This run uses the IHP SG13G2 PDK with a modified .lib file. The gates' delay, capacitance and power values were changed, so the results differ from those of the original IHP SG13G2. The other PDK files (.lef, .gds, wire RC) are unchanged.

**config.mk**
```make
export PLATFORM = ihp-sg13g2
export DESIGN_NAME = comp_serial_ctrl
export DESIGN_NICKNAME = d
export VERILOG_FILES = /design/src/rtl/comp_serial_ctrl.sv
export SDC_FILE = /design/constraint.sdc
export NUM_CORES = 1
export LEC_CHECK = 0
export BUFFER_PORTS_ARGS = -buffer_cell sg13g2_buf_2
export CAP_MARGIN = 30
export CORE_ASPECT_RATIO = 1.4
export CORE_UTILIZATION = 25
export CTS_CLUSTER_SIZE = 8
export DETAILED_ROUTE_END_ITERATION = 10
export LIB_FILES = /design/modified/sg13g2_stdcell_typ_1p20V_25C.lib
export SETUP_SLACK_MARGIN = 0.05
export SYNTH_ARGS = -nofsm -noshare
export SYNTH_HDL_FRONTEND = slang
export SYNTH_SLANG_ARGS = --single-unit
export TNS_END_PERCENT = 30
```
**constraint.sdc**
```tcl
create_clock -name clk -period 1.25 [get_ports clk]
set_input_delay 0.1875 -clock clk [delete_from_list [all_inputs] [get_ports clk]]
set_output_delay 0.1875 -clock clk [all_outputs]
set_load 0.02 [all_outputs]
```
**src/rtl/comp_serial_ctrl.sv**
```systemverilog
// Bit-serial MSB-first magnitude compare sequencer for the 1-bit comparator cell.
// Optional COMP_EARLY_EXIT_EN: finish on the first mismatching bit.
module comp_serial_ctrl #(
    parameter int WIDTH = 4
) (
    input  logic             clk,
    input  logic             rst_n,
    input  logic             start,
    input  logic [WIDTH-1:0] A,
    input  logic [WIDTH-1:0] B,
    output logic             busy,
    output logic             done,
    output logic             Amaior,
    output logic             igual,
    output logic             Amenor
);

    localparam int IW = (WIDTH > 1) ? $clog2(WIDTH) : 1;

    typedef enum logic [1:0] {
        S_IDLE,
        S_SCAN,
        S_DONE
    } state_t;

    state_t          state;
    logic [IW-1:0]   idx;
    logic [WIDTH-1:0] a_r;
    logic [WIDTH-1:0] b_r;
    logic [WIDTH-1:0] a_sh;
    logic [WIDTH-1:0] b_sh;
    logic            abit;
    logic            bbit;
    logic            diff;
    logic            last;

    // Shift instead of indexing so WIDTH=1 needs no out-of-range select
    assign a_sh = a_r >> idx;
    assign b_sh = b_r >> idx;
    assign abit = a_sh[0];
    assign bbit = b_sh[0];
    assign diff = abit ^ bbit;
    assign last = (idx == '0);

`ifndef COMP_EARLY_EXIT_EN
    logic decided;
    logic gt;
    logic dec_n;
    logic gt_n;

    assign dec_n = decided | diff;
    assign gt_n  = decided ? gt : abit;
`endif

    always_ff @(posedge clk or negedge rst_n) begin
        if (!rst_n) begin
            state  <= S_IDLE;
            idx    <= '0;
            a_r    <= '0;
            b_r    <= '0;
            busy   <= 1'b0;
            done   <= 1'b0;
            Amaior <= 1'b0;
            igual  <= 1'b0;
            Amenor <= 1'b0;
`ifndef COMP_EARLY_EXIT_EN
            decided <= 1'b0;
            gt      <= 1'b0;
`endif
        end else begin
            case (state)
                S_IDLE: begin
                    done <= 1'b0;
                    if (start) begin
                        a_r   <= A;
                        b_r   <= B;
                        idx   <= IW'(WIDTH - 1);
                        busy  <= 1'b1;
                        state <= S_SCAN;
`ifndef COMP_EARLY_EXIT_EN
                        decided <= 1'b0;
                        gt      <= 1'b0;
`endif
                    end
                end
                S_SCAN: begin
`ifdef COMP_EARLY_EXIT_EN
                    if (diff) begin
                        Amaior <= abit;
                        igual  <= 1'b0;
                        Amenor <= bbit;
                        done   <= 1'b1;
                        state  <= S_DONE;
                    end else if (last) begin
                        Amaior <= 1'b0;
                        igual  <= 1'b1;
                        Amenor <= 1'b0;
                        done   <= 1'b1;
                        state  <= S_DONE;
                    end else begin
                        idx <= idx - IW'(1);
                    end
`else
                    // First mismatch wins; lower bits only advance the index
                    if (last) begin
                        Amaior <= dec_n & gt_n;
                        igual  <= ~dec_n;
                        Amenor <= dec_n & ~gt_n;
                        done   <= 1'b1;
                        state  <= S_DONE;
                    end else begin
                        decided <= dec_n;
                        gt      <= gt_n;
                        idx     <= idx - IW'(1);
                    end
`endif
                end
                S_DONE: begin
                    done  <= 1'b0;
                    busy  <= 1'b0;
                    state <= S_IDLE;
                end
                default: begin
                    state <= S_IDLE;
                    busy  <= 1'b0;
                    done  <= 1'b0;
                end
            endcase
        end
    end

endmodule

```
**ihp-sg13g2_excerpts/config.mk**
```make
# Excerpt of ihp-sg13g2/config.mk
# A value set with ?= is a default, which the design's own settings replace.
export DONT_USE_CELLS += \
sg13g2_lgcp_1 \
sg13g2_sighold \
sg13g2_slgcp_1 \
sg13g2_dfrbp_2
export MIN_ROUTING_LAYER    ?= Metal2
export MAX_ROUTING_LAYER    ?= Metal5
```
**ihp-sg13g2_excerpts/tech.lef**
```lef
# Excerpt of ihp-sg13g2/lef/sg13g2_tech.lef
LAYER Metal2
  TYPE ROUTING ;
  DIRECTION VERTICAL ;
  PITCH 0.48 ;
  WIDTH 0.20 ;
END Metal2
LAYER Metal3
  TYPE ROUTING ;
  DIRECTION HORIZONTAL ;
  PITCH 0.42 ;
  WIDTH 0.20 ;
END Metal3
LAYER Metal4
  TYPE ROUTING ;
  DIRECTION VERTICAL ;
  PITCH 0.48 ;
  WIDTH 0.20 ;
END Metal4
LAYER Metal5
  TYPE ROUTING ;
  DIRECTION HORIZONTAL ;
  PITCH 0.42 ;
  WIDTH 0.20 ;
END Metal5
# Excerpt of ihp-sg13g2/lef/sg13g2_stdcell.lef
SITE CoreSite
  CLASS CORE ;
  SIZE 0.48 BY 3.78 ;
END CoreSite
```
**ihp-sg13g2_excerpts/setRC.tcl**
```tcl
# Excerpt of ihp-sg13g2/setRC.tcl
# kohm/um and pF/um, for estimates until the routed wires are extracted.
set_layer_rc -layer Metal2 -resistance 2.53519E-03 -capacitance 1.69121E-04
set_layer_rc -layer Metal3 -resistance 1.54329E-03 -capacitance 1.82832E-04
set_layer_rc -layer Metal4 -resistance 6.31424E-04 -capacitance 1.66454E-04
set_layer_rc -layer Metal5 -resistance 6.84051E-04 -capacitance 8.57431E-05
set_wire_rc -signal -resistance 2.07259E-03 -capacitance 1.73072E-04
set_wire_rc -clock -resistance 2.48603E-03 -capacitance 1.44812E-04
```
**ihp-sg13g2_excerpts/modified/cells.lib**
```liberty
/* Modified .lib (not the original IHP SG13G2 values) */
/* Excerpt of the modified library that the flow read. Cells: for some kinds of gate, the type with
   the most total area after synthesis (run 1). It also covers part of the worst setup path after
   layout (run 1). Some of that path's arcs have their delay table, with only the index points near
   the path's slews and loads. Of an arc's conditions, only those that set its delay on the path are
   kept. The other tables are samples, cut to their first index points. Other cells, attributes and
   tables are omitted. */
/* /design/modified/sg13g2_stdcell_typ_1p20V_25C.lib (modified) */
library (sg13g2_stdcell_typ_1p20V_25C) {
  delay_model : table_lookup;
  capacitive_load_unit (1,pf);
  leakage_power_unit : "1pW";
  time_unit : "1ns";
  voltage_unit : "1V";
  input_threshold_pct_fall : 50;
  input_threshold_pct_rise : 50;
  nom_voltage : 1.2;
  output_threshold_pct_fall : 50;
  output_threshold_pct_rise : 50;
  slew_lower_threshold_pct_fall : 20;
  slew_lower_threshold_pct_rise : 20;
  slew_upper_threshold_pct_fall : 80;
  slew_upper_threshold_pct_rise : 80;
  power_lut_template (POWER_7x7ds1) {
    variable_1 : input_transition_time;
    variable_2 : total_output_net_capacitance;
  }
  lu_table_template (TIMING_DELAY_7x7ds1) {
    variable_1 : input_net_transition;
    variable_2 : total_output_net_capacitance;
  }
  power_lut_template (passive_POWER_7x1ds1) {
    variable_1 : input_transition_time;
  }
  cell (sg13g2_a22oi_1) {
    area : 10.8486;
    cell_leakage_power : 154.14;
    pin (Y) {
      direction : "output";
      function : "!((A1*A2)+(B1*B2))";
      timing () {
        related_pin : "A1";
        timing_sense : negative_unate;
        timing_type : combinational;
        cell_rise (TIMING_DELAY_7x7ds1) {
          index_1 ("0.0186, 0.0966, 0.174");
          index_2 ("0.001, 0.0234");
          values ( \
            "0.0378527, 0.129885", \
            "0.0574196, 0.153199", \
            "0.0690554, 0.172605" \
          );
        }
      }
    }
    pin (A1) {
      direction : "input";
      capacitance : 0.00384848;
    }
    pin (A2) {
      direction : "input";
      capacitance : 0.00383866;
    }
    pin (B1) {
      direction : "input";
      capacitance : 0.00376696;
    }
    pin (B2) {
      direction : "input";
      capacitance : 0.00373908;
    }
  }
  cell (sg13g2_buf_16) {
    area : 45.36;
    cell_leakage_power : 2313.6;
    pin (X) {
      direction : "output";
      function : "A";
      timing () {
        related_pin : "A";
        timing_sense : positive_unate;
        timing_type : combinational;
        cell_rise (TIMING_DELAY_7x7ds1) {
          index_1 ("0.0186, 0.0966, 0.174");
          index_2 ("0.001, 0.3744");
          values ( \
            "0.0604472, 0.140337", \
            "0.101099, 0.182278", \
            "0.127468, 0.210825" \
          );
        }
      }
    }
    pin (A) {
      direction : "input";
      capacitance : 0.0165384;
    }
  }
  cell (sg13g2_dfrbpq_1) {
    area : 48.9888;
    cell_leakage_power : 1015.93;
    pin (Q) {
      direction : "output";
      function : "IQ";
      timing () {
        related_pin : "CLK";
        timing_sense : non_unate;
        timing_type : rising_edge;
        cell_rise (TIMING_DELAY_7x7ds1) {
          index_1 ("0.0186, 0.0966");
          index_2 ("0.039, 0.0648, 0.108");
          values ( \
            "0.182762, 0.232352, 0.314836", \
            "0.209162, 0.258506, 0.341044" \
          );
        }
      }
    }
    pin (CLK) {
      direction : "input";
      capacitance : 0.0034621;
      internal_power () {
        rise_power (passive_POWER_7x1ds1) {
          index_1 ("0.0186, 0.0966, 0.174");
          values ( \
            "0.00872697, 0.0084218, 0.00844265" \
          );
        }
      }
    }
    pin (D) {
      direction : "input";
      capacitance : 0.00177452;
    }
    pin (RESET_B) {
      direction : "input";
      capacitance : 0.00635832;
    }
    ff (IQ,IQN) {
      clear : "RESET_B'";
      clocked_on : "CLK";
      next_state : "D";
    }
  }
  cell (sg13g2_inv_1) {
    area : 5.4432;
    cell_leakage_power : 131.047;
    pin (Y) {
      direction : "output";
      function : "!(A)";
      timing () {
        related_pin : "A";
        timing_sense : negative_unate;
        timing_type : combinational;
        cell_rise (TIMING_DELAY_7x7ds1) {
          index_1 ("0.0186, 0.0966, 0.174");
          index_2 ("0.001, 0.0234, 0.039");
          values ( \
            "0.0152179, 0.0628237, 0.0948214", \
            "0.0294767, 0.0942605, 0.127533", \
            "0.0365999, 0.119162, 0.156315" \
          );
        }
      }
    }
    pin (A) {
      direction : "input";
      capacitance : 0.00272408;
    }
  }
  cell (sg13g2_mux2_1) {
    area : 18.144;
    cell_leakage_power : 512.385;
    pin (X) {
      direction : "output";
      function : "(!S*A0)+(S*A1)";
      internal_power () {
        related_pin : "S";
        rise_power (POWER_7x7ds1) {
          index_1 ("0.0186, 0.0966");
          index_2 ("0.001, 0.0234, 0.039");
          values ( \
            "0.00671681, 0.00699845, 0.0070188", \
            "0.00664922, 0.00691658, 0.0069598" \
          );
        }
      }
    }
    pin (A0) {
      direction : "input";
      capacitance : 0.00361472;
    }
    pin (A1) {
      direction : "input";
      capacitance : 0.00374999;
    }
    pin (S) {
      direction : "input";
      capacitance : 0.0065654;
    }
  }
  cell (sg13g2_mux4_1) {
    area : 38.1024;
    pin (X) {
      direction : "output";
      function : "(A0*(!S0*!S1))+(A1*(S0*!S1))+(A2*(!S0*S1))+(A3*(S0*S1))";
      timing () {
        related_pin : "S0";
        timing_sense : negative_unate;
        timing_type : combinational;
        when : "(A2 * !A3 * S1)";
        cell_fall (TIMING_DELAY_7x7ds1) {
          index_1 ("0.0966, 0.174");
          index_2 ("0.001, 0.0234, 0.039");
          values ( \
            "0.255527, 0.343602, 0.387566", \
            "0.283057, 0.371036, 0.414523" \
          );
        }
      }
    }
    pin (A0) {
      direction : "input";
      capacitance : 0.00361712;
    }
    pin (A1) {
      direction : "input";
      capacitance : 0.00358766;
    }
    pin (A2) {
      direction : "input";
      capacitance : 0.00361537;
    }
    pin (A3) {
      direction : "input";
      capacitance : 0.00369565;
    }
    pin (S0) {
      direction : "input";
      capacitance : 0.0107234;
    }
    pin (S1) {
      direction : "input";
      capacitance : 0.00652346;
    }
  }
  cell (sg13g2_nand2b_1) {
    area : 9.072;
    cell_leakage_power : 201.93;
    pin (Y) {
      direction : "output";
      function : "!(!A_N*B)";
      timing () {
        related_pin : "A_N";
        timing_sense : positive_unate;
        timing_type : combinational;
        cell_fall (TIMING_DELAY_7x7ds1) {
          index_1 ("0.0186, 0.0966, 0.174");
          index_2 ("0.001, 0.0234, 0.039");
          values ( \
            "0.0476142, 0.120601, 0.169301", \
            "0.0720922, 0.14553, 0.194347", \
            "0.0872784, 0.160942, 0.209761" \
          );
        }
      }
    }
    pin (A_N) {
      direction : "input";
      capacitance : 0.00253366;
    }
    pin (B) {
      direction : "input";
      capacitance : 0.00341867;
    }
  }
  cell (sg13g2_nor2b_1) {
    area : 9.072;
    cell_leakage_power : 244.885;
    pin (Y) {
      direction : "output";
      function : "!(A+!B_N)";
      timing () {
        related_pin : "A";
        timing_sense : negative_unate;
        timing_type : combinational;
        cell_rise (TIMING_DELAY_7x7ds1) {
          index_1 ("0.0186, 0.0966, 0.174");
          index_2 ("0.001, 0.0234");
          values ( \
            "0.0310834, 0.147917", \
            "0.0512636, 0.178957", \
            "0.0621423, 0.208386" \
          );
        }
      }
    }
    pin (A) {
      direction : "input";
      capacitance : 0.00385899;
    }
    pin (B_N) {
      direction : "input";
      capacitance : 0.00299103;
    }
  }
  cell (sg13g2_o21ai_1) {
    area : 9.072;
    cell_leakage_power : 140.57;
    pin (Y) {
      direction : "output";
      function : "!((A1+A2)*B1)";
      timing () {
        related_pin : "A2";
        timing_sense : negative_unate;
        timing_type : combinational;
        cell_rise (TIMING_DELAY_7x7ds1) {
          index_1 ("0.0186, 0.0966");
          index_2 ("0.001, 0.0234");
          values ( \
            "0.0608232, 0.225019", \
            "0.0914133, 0.262072" \
          );
        }
      }
      internal_power () {
        related_pin : "B1";
        rise_power (POWER_7x7ds1) {
          index_1 ("0.0186, 0.0966, 0.174");
          index_2 ("0.001, 0.0234, 0.039");
          values ( \
            "0.000932116, 0.00121478, 0.00121058", \
            "0.000847703, 0.00108487, 0.00110632", \
            "0.000929313, 0.00100525, 0.0010803" \
          );
        }
      }
    }
    pin (A1) {
      direction : "input";
      capacitance : 0.0043493;
    }
    pin (A2) {
      direction : "input";
      capacitance : 0.00430937;
    }
    pin (B1) {
      direction : "input";
      capacitance : 0.00414042;
    }
  }
  cell (sg13g2_or3_1) {
    area : 12.7008;
    cell_leakage_power : 247.504;
    pin (X) {
      direction : "output";
      function : "(A+B+C)";
      timing () {
        related_pin : "A";
        timing_sense : positive_unate;
        timing_type : combinational;
        cell_rise (TIMING_DELAY_7x7ds1) {
          index_1 ("0.0186, 0.0966, 0.174");
          index_2 ("0.001, 0.0234, 0.039");
          values ( \
            "0.0497084, 0.101792, 0.135448", \
            "0.0811903, 0.133577, 0.167203", \
            "0.102594, 0.155822, 0.189418" \
          );
        }
      }
    }
    pin (A) {
      direction : "input";
      capacitance : 0.00300931;
    }
    pin (B) {
      direction : "input";
      capacitance : 0.00293205;
    }
    pin (C) {
      direction : "input";
      capacitance : 0.00278757;
    }
  }
  cell (sg13g2_xnor2_1) {
    area : 14.5152;
    cell_leakage_power : 358.371;
    pin (Y) {
      direction : "output";
      function : "!(A^B)";
      timing () {
        related_pin : "A";
        timing_sense : non_unate;
        timing_type : combinational;
        cell_rise (TIMING_DELAY_7x7ds1) {
          index_1 ("0.0186, 0.0966, 0.174");
          index_2 ("0.001, 0.0234, 0.039");
          values ( \
            "0.0467806, 0.160317, 0.237658", \
            "0.0704665, 0.187981, 0.265636", \
            "0.0851806, 0.211876, 0.290201" \
          );
        }
      }
    }
    pin (A) {
      direction : "input";
      capacitance : 0.00618397;
    }
    pin (B) {
      direction : "input";
      capacitance : 0.00559714;
    }
  }
}
```
Results with the modified .lib:
== Use of the excerpt's cells after synthesis (run 1) ==
{| class="wikitable"
|+ Cells by type
! library cell !! number !! total area (um^2)
|-
| dfrbpq_1 || 19 || 930.8
|-
| mux2_1 || 10 || 181.4
|-
| mux4_1 || 2 || 76.2
|-
| o21ai_1 || 8 || 72.6
|-
| buf_16 || 1 || 45.4
|-
| nand2b_1 || 5 || 45.4
|-
| nor2b_1 || 4 || 36.3
|-
| inv_1 || 5 || 27.2
|-
| a22oi_1 || 2 || 21.7
|-
| xnor2_1 || 1 || 14.5
|-
| or3_1 || 1 || 12.7
|-
| other types (6) || 13 || 125.2
|-
| all cells || 71 || 1589.3
|}

== Slew, load and delay along the final worst setup path (run 1) ==
Loads are pin plus wire capacitance. Wire resistance can move a delay away from a plain table lookup.

* Kind: register to register
* Clock arrival at the launching flip-flop: 0.2032 ns

{| class="wikitable"
|+ Arcs
! library cell !! pins !! transitions !! wire delay to the input (ns) !! input transition (ns) !! load capacitance (pF) !! arc delay (ns)
|-
| dfrbpq_1 || CLK to Q || rise to rise || 0.0000 || 0.0465 || 0.0578 || 0.2278
|-
| mux4_1 || S0 to X || rise to fall || 0.0006 || 0.1645 || 0.0202 || 0.3548
|-
| nand2b_1 || A_N to Y || fall to fall || 0.0005 || 0.1041 || 0.0050 || 0.0866
|-
| o21ai_1 || A2 to Y || fall to rise || 0.0000 || 0.0371 || 0.0048 || 0.0961
|-
| mux2_1 || A1 to X || rise to rise || 0.0000 || 0.0891 || 0.0046 || 0.1259
|}

* Arrival: 1.0956 ns
* Required time: 1.3709 ns
* Path slack: 0.2753 ns

Results with the modified .lib:
==> results.md, run 1 <==
* Status: complete, no violations
* Site Rows at 24
* Setup bufs post-CTS at 0
* Post-CTS sizing at 0
* Starting Density at a little over a quarter
* WP data arrival at approximately 1100 ps
* I/O Buffers at 15
* Area grow syn2layout at 9.932%
* Via count at between 500 and 600
* Detail Route Antenna Nets at 0
* Pwr/cell area at about 1200 mW/mm2
* Post-route core utilization at 28.87%
* Share of layout cells above drive strength 1 at around 24%
* Worst Setup Start Kind: flop
* Part of the Yosys area used for sequential elements at roughly three fifths
* Clock-pin slew on the worst setup and hold paths at 50 ps
* Hold Path Class: input pin to async pin
* R2R cell count at 4
* Commonest non-fill, non-tap cell in the layout: dfrbpq_1
* Max FO, Critical Path at 7
* Max rail drop VDD at 4591 uV
* Synth cell types at 17
* CTS Sinks at 19
* I/O Pins at 16
* WS Path Type: flop to flop
* TritonCTS Buffers at 5
* Hold_buf cts at 0
* CORE AREA at about 0.006 mm2
* Reg-to-Reg Start: idx[0]
* Die area at ~0.013 mm2
* Share of the synthesized area in the top cell type at 58.56%
* H-tree Lvls at 2
* Synth area leaders: dfrbpq_1 59%, mux2_1 11%, mux4_1 4.8%
* Final setup TNS at 0 ps
* Tmin final at between 900 and 1000 ps
* Overall Power at between 2 and 2.5 mW
* N_taps at 0
* Worst-case clock buffer depth at 2
* CTS tree: done
* First-pass GRT wire length at just under 4000 um
* Worst Path Required at ~1400 ps
* First-pass detailed-route iteration total at 3
* Skew-Pair Late Insertion Delay at about 200 ps
* Root buf cell: buf_4
* Unrepaired setup endpoints after global routing: false
* Ant diodes at 0
* Relative slew slack at about nine tenths
* Post-Place Cells at 85
* Post-Syn Area at 0.001589 mm2
* Max-fanout violation count at 0
* Die extent in x at 102.4 um
* Syn_area_per_cell at 22.39 um2
* Synth Net Count at approximately 80
* Die Y at about 130 um
* Number of global-route vias before repair at around 590
* Flops & latches, synth at 19
* Hpwl dp at about 1900 um
* Largest net degree at the start of global routing at 9
* R2R setup slack at around 280 ps
* Pins Over Slew Limit at 0
* Drt via density at slightly below 6
* Crit share post-route at 77.98%
* Worst Skew at approximately 2.7 ps
* Synth Instances at a little over 70
* Iteration-0 DRC Markers at 39
* Initial antenna violation count at 0
* Max-cap viol count at 0
* Yosys top cell by area: dfrbpq_1
* Post-Layout Cell Count at 91
* Commonest non-fill, non-tap cells in the layout: 19 x dfrbpq_1, 16 x buf_2, 10 x mux2_1, 8 x o21ai_1, 6 x buf_4
* GRT Residual Overflow at 0
* Worst-Margin Slew at roughly 280 ps
* Final setup vio count at 0
* Upper clock frequency limit at 1026 MHz
* Total track usage at under 10%
* Layout Nets at 103
* Routability congestion estimate at 0.4710
* Fin. Hold Viols at 0
* FF-to-FF End: Amenor
* DRC at 0
* Final WL at 2330 um
* Crit. End Element: flop
* Yosys Warn Count at 1
* Routed len/inst at 25.60 um
* Leakage at around 320 nW
* WHS at approximately 160 ps
==> layer usage <==
layer	global-route usage, %	vias to the layer above	wire length (um)
Metal5	0	-	0
Metal4	0	0	21
Metal3	4.413	4	1044
Metal2	8.207	227	1264
Metal1	-	301	-
==> state kept, by name, summed over array words and instances (netlist names) <==
signal	flops
a_r	4
b_r	4
idx	2
state	2
Amaior	1
Amenor	1
busy	1
decided	1
done	1
gt	1
igual	1
==> worst max-delay path, stage by stage, from the launching register on <==
cell,delay (ps)
dfrbpq_1,230
mux4_1,350
nand2b_1,90
o21ai_1,100
mux2_1,130
==> worst max path at each step <==
stage | startpoint | endpoint | slack (ps)
finish | idx[0] | Amenor | 280
global route | idx[0] | Amenor | 210
CTS | idx[0] | Amenor | 280
detailed placement | start | b_r[1] | 270
global placement | start | b_r[2] | 280
floorplan | idx[0] | Amenor | 420
==> cell families (layout without fill, tap and decap cells) <==
kind of cell    count (synthesis)  count (layout)  synth area share [%]
simple gates                   18              18                 9.704
mux                            12              12                 16.21
compound gates                 12              12                 7.302
flops                          19              19                 58.56
xor+xnor                        1               1                0.9133
buf+inv                         9              29                 7.306
==> Yosys cell counts <==
library cell and instances:
a21o_1 1, a21oi_1 1, a22oi_1 2, buf_16 1
buf_4 3, dfrbpq_1 19, inv_1 5, mux2_1 10
mux4_1 2, nand2_1 4, nand2b_1 5, nor2_1 3
nor2b_1 4, nor3_1 1, o21ai_1 8, or3_1 1
xnor2_1 1
==> through the flow <==
step           setup WS (ps)  instance area [um2]
4_1_cts                277.9                 1747
5_1_grt                214.0                 1747
3_3_place_gp           279.3                 1660
6_report               275.3                 1747
3_5_place_dp           274.3                 1660
2_1_floorplan          417.2                 1589
==> report_power, final <==
part	total (mW)	internal [mW]	switching [mW]
combinational	0.630	0.293	0.337
sequential	1.14	0.963	0.174
clock	0.269	0.123	0.146
total	2.04	1.38	0.657
==> layout make-up <==
| type | instances | area (um2) |
|---|---|---|
| fill | 425 | 4306 |
| sequential | 19 | 930.8 |
| multi-input combinational | 43 | 542.5 |
| timing repair buffer | 18 | 159.7 |
| clock buffer | 6 | 87.09 |
| inverter | 5 | 27.22 |
(Power assumes the default switching activity.)
==> run 2, diff against run 1 <==
--- a/config.mk
+++ b/config.mk
@@ -5,6 +5,7 @@
 export SDC_FILE = /design/constraint.sdc
 export NUM_CORES = 1
 export LEC_CHECK = 0
+export ABC_AREA = 1
 export BUFFER_PORTS_ARGS = -buffer_cell sg13g2_buf_2
 export CAP_MARGIN = 30
 export CORE_ASPECT_RATIO = 1.4
==> constraint.sdc (replaced) <==
create_clock -name clk -period 0.8 [get_ports clk]
set_input_delay 0.12 -clock clk [delete_from_list [all_inputs] [get_ports clk]]
set_output_delay 0.12 -clock clk [all_outputs]
set_load 0.02 [all_outputs]
Results with the modified .lib:
==> run 2 against run 1 <==
Fmax rose by 46%. Critical path depth did not move. Power rose by 62%. Register-to-register slack got worse by 140 ps. Combinational power rose by 81%. Via count rose by 17%. Cell area rose by 6.6%. Clock power rose by 56%. Die area rose by 1.2%. Sequential power rose by 52%. Wire length rose by 7.7%. Global-route usage fell by 0.069 points.
==> results.md, run 2 <==
* Skew-Pair Late Insertion Delay at 200 ps
* Clock-pin slew on the worst setup and hold paths at roughly 50 ps
* Worst-case clock buffer depth at 2
* Worst Path Required at 920 ps
* DR WL Metal4 at roughly 27 um
* Final instance area at approximately 0.0019 mm2
* Hold_buf cts at 0
* Upper clock frequency limit at ~1500 MHz
* First-pass detailed-route iteration total at 4
* Crit. End Element: flop
* Die extent in x at 103.0 um
* GRT Residual Overflow at 0
* CORE AREA at around 0.0061 mm2
* Crit path buf inv count at 1
* Final setup vio count at 0
* Most common cell in the netlist: nand2_1
* WHS at 106.3 ps
* I/O Buffers at 15
* Max-fanout violation count at 0
* Crit share post-route at between 80% and 90%
* Setup crit start: state[1]
* Placed instance area at 0.001767 mm2
* Via count at around 620
* Part of the Yosys area used for sequential elements at between 50% and 60%
* WS Path Type: flop to flop
* Drt via density at between 5 and 6
* CTS tree: done
* Unrepaired setup endpoints after global routing: false
* Ant diodes at 0
* Commonest non-fill, non-tap cells in the layout: 30 x nand2_1, 18 x dfrbpq_1, 16 x buf_2, 8 x mux2_1, 8 x buf_4
* Leakage at between 300 and 400 nW
* Worst-Margin Slew at around 120 ps
* Post-Place Cells at 107
* Root buf cell: buf_4
* Number of global-route vias before repair at ~700
* Post-Layout Cell Count at ~110
* Largest regs: a_r x4, b_r x4
* Synth Net Count at 101
* CP delay by family, top: multiplexers
* Setup crit end: b_r[2]
* N_taps at 0
* Tmin final at 667.6 ps
* Status: complete, no violations
* Synth cell types at 16
* FF/Latch Area at ~930 um2
* WP data arrival at just under 800 ps
* Yosys top cell by area: dfrbpq_1
* Starting Density at 26.33%
* Reg-to-Reg Start: state[1]
* Die Y at ~130 um
* Fin. Hold Viols at 0
* Share of layout cells above drive strength 1 at between 30% and 40%
* Worst setup margin at ~130 ps
* Post-route Metal2 wirelength at about 1500 um
* Flops & latches, synth at 19
* TritonCTS Buffers at 5
* Initial antenna violation count at 0
* R2R setup slack at approximately 130 ps
* Iteration-0 DRC Markers at 93
* Max-cap viol count at 0
* Synth Instances at 90
* Critical path's largest stage delay at ~190 ps
* I/O Pins at 16
* Metal3 WL at between 900 and 1000 um
* Worst Skew at approximately 3.0 ps
* Commonest non-fill, non-tap cell in the layout: nand2_1
* Critical path depth in cells at 4
* Routed len/inst at around 22 um
* Largest net degree at the start of global routing at 9
* Routability congestion estimate at roughly 0.48
* H-tree Lvls at 2
* Min-delay src: A[2]
* Worst Setup Start Kind: flop
* Post-route core utilization at between 30% and 40%
* Relative slew slack at 95.29%
* Synth area leaders: dfrbpq_1 58%, nand2_1 13%, mux2_1 9.0%
* Layout Nets at 126
* Final setup TNS at 0 ps
* Fillers at roughly 420
* Ys flop type: dfrbpq_1
* Share of the synthesized area in the top cell type at between 50% and 60%
* DP Worst Slack at about 120 ps
* Overall Power at ~3.3 mW
* Max rail drop VDD at ~21000 uV
* Hpwl dp at 1998 um
* FF-to-FF End: b_r[2]
* Area grow syn2layout at 15.26%
* Die area at between 0.01 and 0.015 mm2
* Slowest cell on the critical path: mux2_1
* Multi-input logic area at 602.4 um2
* Final WL at roughly 2500 um
* Site Rows at 24
* Yosys Warn Count at 1
* Synth cell count leaders: 30 x nand2_1, 19 x dfrbpq_1, 8 x mux2_1
* Pins Over Slew Limit at 0
* Detail Route Antenna Nets at 0
* Post-Syn Area at between 0.0015 and 0.002 mm2
* Total track usage at approximately 3%
* DRC at 0
* Pwr/cell area at around 1800 mW/mm2
* CTS Sinks at 19
* Hold Path Class: input pin to flop
* R2R cell count at 4
* Critical-path cell list: nor2_2 -> nand2_2 -> buf_4 -> mux2_1
* Syn_area_per_cell at roughly 18 um2
* Max FO, Critical Path at 7
* First-pass GRT wire length at about 4200 um
==> run 2: logic make-up (layout without fill, tap and decap cells) <==
kind of cell	count (synthesis)	after routing	share of synthesized area, %
AO/OA/AOI/OAI	11	11	6.734
multiplexers	8	8	8.979
flip-flops	19	19	57.58
AND/OR/NAND/NOR	43	43	21.55
buffers and inverters	9	33	5.163
==> run 2: layout make-up <==
type                            instances  area share, %
Timing Repair Buffer                   19          9.737
Inverter                                8          3.213
Sequential cell                        19          50.05
Clock buffer                            6          4.674
Multi-Input combinational cell         62          32.33
==> run 2: power by group <==
group	internal (mW)	total, mW	switching [mW]
Combinational	0.415	1.14	0.725
Clock	0.192	0.420	0.227
Sequential	1.52	1.73	0.215
==> run 2: layer usage <==
layer | part of all wire [%] | global-route usage, %
Metal2 | 61 | 7.969
Metal3 | 38 | 4.220
Metal4 | 1.1 | 0
Metal5 | 0 | 0
==> run 2: repair_timing <==
action | in CTS | in global routing
setup buffers | 0 | 1
resized for setup | 0 | 1
endpoints found under the setup margin | 0 | 1
==> run 2: how the worst min path moves through the flow <==
stage / endpoint / slack (ps) / depth (start not counted)
after detailed placement: Amenor / 200 / 2
after global placement: Amenor / 200 / 2
after global routing: a_r[0] / 90 / 2
after CTS: a_r[2] / 100 / 2
final: a_r[2] / 110 / 2
after floorplan: Amaior / 190 / 0
